$ cat config.mk
export PLATFORM = ihp-sg13g2
export DESIGN_NAME = univ_shift_reg
export DESIGN_NICKNAME = d
export VERILOG_FILES = /design/src/rtl/usr_pkg.sv /design/src/rtl/usr_shift_step.sv /design/src/rtl/univ_shift_reg.sv
export SDC_FILE = /design/constraint.sdc
export NUM_CORES = 1
export LEC_CHECK = 0
export ABC_CLOCK_PERIOD_IN_PS = 1900
export BUFFER_PORTS_ARGS = -buffer_cell sg13g2_buf_2
export CAP_MARGIN = 40
export CORE_MARGIN = 22
export CORE_UTILIZATION = 35
export DETAILED_ROUTE_END_ITERATION = 7
export PLACE_DENSITY = 0.58
export SLEW_MARGIN = 10
export SYNTH_ARGS = -nofsm -noshare
export SYNTH_HDL_FRONTEND = slang
export SYNTH_SLANG_ARGS = --single-unit
$ cat constraint.sdc
create_clock -name clk -period 1.9 [get_ports clk]
set_input_delay 0.19 -clock clk [delete_from_list [all_inputs] [get_ports clk]]
set_output_delay 0.19 -clock clk [all_outputs]
set_load 0.005 [all_outputs]
$ cat src/rtl/usr_pkg.sv
// Shared definitions for the universal shift register: op modes, FSM states, op config.
package usr_pkg;

    localparam logic [1:0] MODE_LOG = 2'b00;
    localparam logic [1:0] MODE_ROT = 2'b01;
    localparam logic [1:0] MODE_ARI = 2'b10;
    localparam logic [1:0] MODE_SER = 2'b11;

    typedef enum logic [1:0] {
        ST_IDLE  = 2'd0,
        ST_SHIFT = 2'd1,
        ST_DONE  = 2'd2
    } state_t;

    // Operation settings captured at start and held for the whole op
    typedef struct packed {
        logic [1:0] mode;
        logic       dir;
    } op_cfg_t;

endpackage

$ cat src/rtl/usr_shift_step.sv
// Combinational single-bit step of the universal shift register.
module usr_shift_step
    import usr_pkg::*;
#(
    parameter int unsigned N = 8
) (
    input  logic [N-1:0] din,
    input  logic [1:0]   mode,
    input  logic         dir,
    input  logic         w,
    output logic [N-1:0] nxt_c,
    output logic         so_c
);

    logic fill;

    // Pick the bit entering the vacated end, then shift one position
    always_comb begin
        nxt_c = din;
        so_c  = 1'b0;
        fill  = 1'b0;
        if (dir) begin
            so_c = din[N-1];
            case (mode)
                MODE_ROT: fill = din[N-1];
                MODE_SER: fill = w;
                default:  fill = 1'b0;
            endcase
            nxt_c = {din[N-2:0], fill};
        end else begin
            so_c = din[0];
            case (mode)
                MODE_ROT: fill = din[0];
                MODE_ARI: fill = din[N-1];
                MODE_SER: fill = w;
                default:  fill = 1'b0;
            endcase
            nxt_c = {fill, din[N-1:1]};
        end
    end

endmodule

$ cat src/rtl/univ_shift_reg.sv
// Universal shift register: parallel load, multi-step shifts with start/busy/done handshake.
module univ_shift_reg
    import usr_pkg::*;
#(
    parameter int unsigned N   = 8,
    parameter int unsigned SHW = $clog2(N) + 1
) (
    input  logic           clk,
    input  logic           reset,
    input  logic           load,
    input  logic [N-1:0]   R,
    input  logic           start,
    input  logic [1:0]     mode,
    input  logic           dir,
    input  logic [SHW-1:0] amount,
    input  logic           w,
    output logic [N-1:0]   out,
    output logic           sout,
    output logic           busy,
    output logic           done
);

    state_t         state_q, state_nxt;
    op_cfg_t        op_q, op_nxt;
    logic [SHW-1:0] cnt_q, cnt_nxt;
    logic [N-1:0]   out_nxt;
    logic           sout_nxt;
    logic [N-1:0]   step_nxt;
    logic           step_so;

    usr_shift_step #(.N(N)) u_step (
        .din   (out),
        .mode  (op_q.mode),
        .dir   (op_q.dir),
        .w     (w),
        .nxt_c (step_nxt),
        .so_c  (step_so)
    );

    // State, op regs, counter and output registers
    always_ff @(posedge clk) begin
        if (reset) begin
            state_q <= ST_IDLE;
            op_q    <= '0;
            cnt_q   <= '0;
            out     <= '0;
            sout    <= 1'b0;
            busy    <= 1'b0;
            done    <= 1'b0;
        end else begin
            state_q <= state_nxt;
            op_q    <= op_nxt;
            cnt_q   <= cnt_nxt;
            out     <= out_nxt;
            sout    <= sout_nxt;
            busy    <= (state_nxt != ST_IDLE);
            done    <= (state_nxt == ST_DONE);
        end
    end

    // Next-state and datapath selection
    always_comb begin
        state_nxt = state_q;
        op_nxt    = op_q;
        cnt_nxt   = cnt_q;
        out_nxt   = out;
        sout_nxt  = sout;
        case (state_q)
            ST_IDLE: begin
                if (load) begin
                    out_nxt = R;
                end else if (start) begin
                    op_nxt.mode = mode;
                    op_nxt.dir  = dir;
                    cnt_nxt     = amount;
                    state_nxt   = (amount != '0) ? ST_SHIFT : ST_DONE;
                end
            end
            ST_SHIFT: begin
                out_nxt  = step_nxt;
                sout_nxt = step_so;
                cnt_nxt  = cnt_q - SHW'(1);
                if (cnt_q == SHW'(1)) begin
                    state_nxt = ST_DONE;
                end
            end
            ST_DONE: begin
                state_nxt = ST_IDLE;
            end
            default: begin
                state_nxt = ST_IDLE;
            end
        endcase
    end

endmodule
==> results by group, run 1 <==
Timing
  – Clk_skew: between 0.004 and 0.005 ns
  – Unrepaired setup endpoints after global routing: no
  – Final hold vios: 0
  – Fin crit share: 58.7%
  – Relative slew margins: roughly 88%
  – Max-slew violation count: 0
  – Final Critical Period: 1.12 ns
  – Final setup fails: 0
  – Fmax: approximately 900 MHz
  – Least-Margin Pin Slew: between 0.2 and 0.3 ns
  – Hold_ws: 0.214 ns
  – Max-fanout violation count: 0
  – Fin Setup TNS: 0 ns
  – Worst Setup Slack, final: 0.784 ns

Clocking
  – Num CTS Buffers: 5
  – CTS tree: built
  – Setup bufs post-CTS: 0
  – Post_cts resized: 0
  – Clk pin slew, worst setup/hold paths: 0.04 ns
  – Hold-fix buffers, CTS: 0
  – CTS Buffer Depth: 2
  – Clk Latency, worst-skew pair: ~0.19 ns
  – Root Driver: buf_4
  – Clk sinks: 19
  – H-tree lvl count: 2

Routing
  – Routed len/inst: 23.9 um
  – Via Count: around 1000
  – Detailed Route WL: approximately 4200 um
  – First DRT Iteration DRCs: 43
  – Number of routed nets with antenna violations: 0
  – DRC errors left: 0
  – Drt via density: 5.73
  – Pre-antenna DRT Iters: 4

Yosys
  – Synth Instances: 121
  – Yosys Warn Count: 1
  – Yosys cell types: 31
  – Mapped Area: slightly above 2000 um2
  – Syn Area/Cell: 17.0 um2
  – Post-synthesis sequential area ratio: 45.1%
  – Yosys reg bits: 19
  – Most used DFF post-synth: dfrbpq_1

Pwr
  – Internal: 0.748 mW
  – Leakage: 209 nW
  – P_sw: 0.178 mW
  – Sw Ratio: about a fifth
  – Clock group share of total power: roughly a fifth
  – Maximum VDD drop: between 0.002 and 0.0025 V
  – Pwr Density: between 300 and 400 nW/um2
  – Part of the power in registers: 65.1%
  – Logic pwr share: about 14%
  – Tot Pwr: 0.927 mW

Global route
  – Gr busiest metal: Metal2
  – Antenna violations before repair: 0
  – Vias in the first global route: roughly 1100
  – Congestion Overflow GR: 0
  – First-pass GRT wire length: about 6700 um
  – GRT Util Overall: around 4.3%
  – Metal4 GRT Util: 0%
  – Largest net degree at the start of global routing: 9
  – Metal3 usage: 6.53%
  – Metal2 usage: between 10% and 20%

Finish
  – # nets final: 198
  – Share of layout cells above drive strength 1: 24.9%
  – Final core utilization: 43.6%
  – P&R area growth vs syn: 21.9%
  – Fillcell total: 380
  – Reg area: 931 um2
  – Area of the multi-input gates: 987 um2
  – Layout Cells excl Fill: 177
  – Most common cell after layout, fill and taps aside: buf_2
  – N_diodes: 0
  – Most frequent cells in the layout: 30 x buf_2, 19 x dfrbpq_1, 19 x tiehi
  – Post-route cell area: between 2000 and 3000 um2

Placed design
  – Post-DP Area: about 2400 um2
  – PortBufs: 30
  – Post-DP HPWL: between 3000 and 4000 um
  – Place WS: about 0.81 ns
  – Placer Congestion: about 0.51
  – Placed insts: ~170

Setup path
  – CP startpoint kind: register
  – Crit end category: register
  – Worst path cell trace: inv_2 -> buf_1 -> a21oi_2 -> buf_1 -> o21ai_1 -> a21oi_1
  – R2r setup slk: around 0.78 ns
  – Slowest cell on the critical path: dfrbpq_1
  – Most used cell, CP: buf_1
  – CP max stage delay: between 0.2 and 0.25 ns
  – Setup CP Type: reg -> reg
  – WP data arrival: between 1 and 1.5 ns
  – CP required: approximately 2.0 ns
  – Crit Path Max Fanout: 8
  – Reg2reg path depth: 6

Die
  – FP Rows: 20
  – Tap Count: 0
  – Num ports: 31
  – Core area: roughly 5800 um2
  – Initial core utilization: a little over a third
  – X dimension of the die: around 120 um
  – Die Y: 121 um
  – Total die area: around 15000 um2

Status
  – Status: finished clean

Hold path
  – Min-delay worst type: in -> reg
  – Hold Path Depth: 3

Run
  – Max Cap Viol: 0
area by class of cell:
| type | count | area share, % |
|---|---|---|
| inverter | 9 | 2.02 |
| clock inverter | 1 | 0.216 |
| multi-input combinational | 86 | 39.2 |
| timing repair buffer | 38 | 13.1 |
| sequential | 19 | 37.0 |
| clock buffer | 5 | 2.89 |
| tie | 19 | 5.48 |
power by group through the flow:
stage | combinational, mW | clock, mW | sequential (mW)
after floorplan | 0.0922 | 0 | 0.602
after global placement | 0.132 | 0 | 0.609
after detailed placement | 0.133 | 0 | 0.610
after CTS | 0.134 | 0.197 | 0.603
after global routing | 0.149 | 0.215 | 0.606
final | 0.133 | 0.190 | 0.603
worst paths after layout:
kind	from	to
setup / recovery	state_q[0]	out[3]
hold / removal	reset	op_q[2]
setup reg to reg	state_q[0]	out[3]
hold reg to reg	sout	sout
per-layer routing:
layer   wire (um)  part of all wire (%)
Metal5          0                     0
Metal4         42                  0.99
Metal3       1800                    43
Metal2       2380                    56
cell families (layout without fill, tap and decap cells):
group	Yosys count	count (layout)	share of synthesized area (%)
AO/OA/AOI/OAI	38	38	18.5
AND/OR/NAND/NOR	34	34	17.0
flip-flops	19	19	45.1
buffers and inverters	15	53	6.69
multiplexers	14	14	12.4
other	1	19	0.352
Yosys cell counts (all sizes together) (2+ instances only):
master	count	area [um2]
dfrbpq	19	931
a21oi	17	160
mux2	14	256
o21ai	10	90.7
inv	9	50.8
a22oi	8	86.8
buf	6	87.1
and2	5	45.4
nand2b	5	56.2
nor2	5	36.3
nor2b	5	49.0
nand2	4	29.0
a221oi	3	43.5
nor3	3	34.5
nor4	2	32.7
or4	2	30.8
sequential cells by signal (all words and copies together) (netlist names):
signal   flops
sout         1
busy         1
op_q         3
cnt_q        4
state_q      1
out          8
done         1
critical path: cells and delay by family (launching register included):
family | cells | cell delay [ns]
AO/OA/AOI/OAI | 3 | 0.33
buffers and inverters | 3 | 0.42
flip-flops | 1 | 0.24
Power figures use the tool's default switching activity.
==> run 2, diff against run 1 <==
ABC_CLOCK_PERIOD_IN_PS = 900   (was 1900)
PLACE_DENSITY = 0.6   (was 0.58)
clock period = 0.9 ns   (was 1.9 ns; I/O delays follow)
==> run 2 against run 1 <==
Worst hold slack worse by 0.12 ns. Final area is 7.1% higher. Global-route usage about the same. Non-clock buffer count grew 12. Clock skew fell by 0.0028 ns. Power up 120%. Register-to-register slack got worse by 0.72 ns. Highest routed layer unchanged. Fmax grew 33%. Utilization rose by 3.1 points. Die area stayed put. First-iteration DRC count decreased by 23%.
==> results by group, run 2 (synthesis results as in run 1) <==
Global route
  – Congestion Overflow GR: 0 (unchanged)
  – First-pass GRT wire length: 6820 um (+2.3%)
  – Vias in the first global route: 1094 (+1.6%)
  – GRT Util Overall: 4.29% (+0.0072 points)
  – Largest net degree at the start of global routing: 9 (unchanged)
  – Antenna violations before repair: 0 (unchanged)

Routing
  – Metal4 Wirelength: 48 um (+14%)
  – DRC errors left: 0 (unchanged)
  – Metal3 wire length: 1990 um (+10%)
  – Routed len/inst: 23.2 um (-2.9%)
  – Drt via density: 5.44 (-5.0%)
  – First DRT Iteration DRCs: 33 (-23%)
  – Detailed Route WL: 4380 um (+3.7%)
  – Number of routed nets with antenna violations: 0 (unchanged)
  – Pre-antenna DRT Iters: 4 (unchanged)
  – Wl on Metal2: 2340 um (-1.6%)
  – Via Count: 1029 (+1.5%)

Clocking
  – Hold-fix buffers, CTS: 0 (unchanged)
  – Clk pin slew, worst setup/hold paths: 0.04 ns (about the same)
  – H-tree lvl count: 2 (unchanged)
  – Clk Latency, worst-skew pair: 0.18 ns (about the same)
  – Num CTS Buffers: 5 (unchanged)
  – CTS tree: built
  – Clk sinks: 19 (unchanged)
  – Root Driver: buf_4
  – CTS Buffer Depth: 2 (unchanged)

Setup path
  – Crit Path Max Fanout: 7 (-1)
  – Setup CP Type: reg -> reg
  – CP startpoint kind: register
  – WP data arrival: 0.91 ns (-0.27 ns)
  – CP required: 0.98 ns (-0.98 ns)
  – Crit end category: register

Finish
  – Most common cell after layout, fill and taps aside: buf_2
  – Max reg flops: 8 (unchanged)
  – Final core utilization: 46.7% (+3.1 points)
  – N_diodes: 0 (unchanged)
  – # nets final: 210 (+6.1%)
  – P&R area growth vs syn: 30.6%
  – Most frequent cells in the layout: 33 x buf_2, 19 x tiehi, 16 x a21oi_1, 16 x dfrbpq_1, 13 x mux2_1
  – Share of layout cells above drive strength 1: 29.1% (+4.2 points)
  – Largest registers: out: 8 flops, cnt_q: 4 flops, op_q: 3 flops
  – Top reg by flops: out
  – Fillcell total: 353 (-7.1%)

Pwr
  – Maximum VDD drop: 0.00561 V (+130%)
  – Pwr Density: 742 nW/um2 (+100%)
  – Tot Pwr: 2.00 mW (+120%)
  – Leakage: 205 nW (-1.6%)

Die
  – FP Rows: 20 (unchanged)
  – Die Y: 121 um (unchanged)
  – Num ports: 31 (unchanged)
  – Tap Count: 0 (unchanged)
  – Initial core utilization: 35.8% (unchanged)
  – Total die area: 14600 um2 (unchanged)
  – Core area: 5770 um2 (unchanged)
  – X dimension of the die: 121 um (unchanged)

Timing
  – Final setup fails: 0 (unchanged)
  – Fin crit share: 93.2% (+34 points)
  – Relative slew margins: 91.7% (+3.4 points)
  – Max-fanout violation count: 0 (unchanged)
  – Final hold vios: 0 (unchanged)
  – Final Critical Period: 0.839 ns (-0.277 ns)
  – Max-slew violation count: 0 (unchanged)
  – Least-Margin Pin Slew: 0.207 ns (-0.0847 ns)
  – Clk_skew: 0.00174 ns (-0.00276 ns)
  – Unrepaired setup endpoints after global routing: no
  – Fmax: 1190 MHz (+33%)

Placed design
  – PortBufs: 30 (unchanged)
  – Post-DP HPWL: 3580 um (+4.7%)
  – Placer Congestion: 0.509 (-0.59%)

Status
  – Status: finished clean

Run
  – Max Cap Viol: 0 (unchanged)

Hold path
  – Min-delay worst type: in -> reg
[run 2: final timing paths]
check	from	to	slack (ns)	cells after the start
worst max-delay path	state_q[0]	op_q[0]	0.06	5
worst min-delay path	reset	cnt_q[0]	0.1	2
worst max register to register	state_q[0]	op_q[0]	0.06	5
worst min register to register	sout	sout	0.33	2
[run 2: timing repair]
action / CTS / global route
pin swaps: 0 / 3
setup buffers: 1 / 7
resized for setup: 1 / 4
setup endpoints to repair: 3 / 10
gates cloned: 0 / 0
[run 2: where the power goes]
part / switching, mW / internal (mW) / total (mW)
clock: 0.186 / 0.207 / 0.393
combinational: 0.148 / 0.183 / 0.331
sequential: 0.0454 / 1.23 / 1.27
[run 2: area by class of cell]
| type | instances | area [um2] | share of cell area [%] |
|---|---|---|---|
| multi-input cells | 86 | 987 | 36.6 |
| flip-flops and latches | 19 | 936 | 34.7 |
| repair buffers | 50 | 504 | 18.7 |
| tie cells | 19 | 138 | 5.12 |
| clock buffers | 5 | 72.6 | 2.69 |
| inverters | 9 | 50.8 | 1.89 |
| clock inverters | 1 | 5.44 | 0.202 |
[run 2: routing by layer]
layer | global-route usage [%] | part of all wire, % | vias up
Metal2 | 11.0 | 53 | 457
Metal5 | 0 | 0 | -
Metal1 | - | - | 564
Metal4 | 0 | 1.1 | 0
Metal3 | 6.71 | 45 | 8
[run 2: critical path: stages (launching register included)]
cell,delay [ns]
dfrbpq_2,0.22
buf_1,0.08
nor3_2,0.09
buf_8,0.11
mux2_1,0.15
and2_1,0.08
[run 2: stage by stage]
stage | setup WS [ns] | instances | TNS (ns) | area, um2 | hold slack (ns)
5_1_grt | 0.000640 | 189 | 0 | 2690 | 0.101
3_5_place_dp | -0.0394 | 175 | -0.0666 | 2530 | 0.292
6_report | 0.0613 | 189 | 0 | 2690 | 0.0987
3_3_place_gp | 0.0172 | 175 | 0 | 2530 | 0.284
4_1_cts | 0.00487 | 182 | 0 | 2630 | 0.0913
2_1_floorplan | 0.0566 | 139 | 0 | 2190 | 0.237
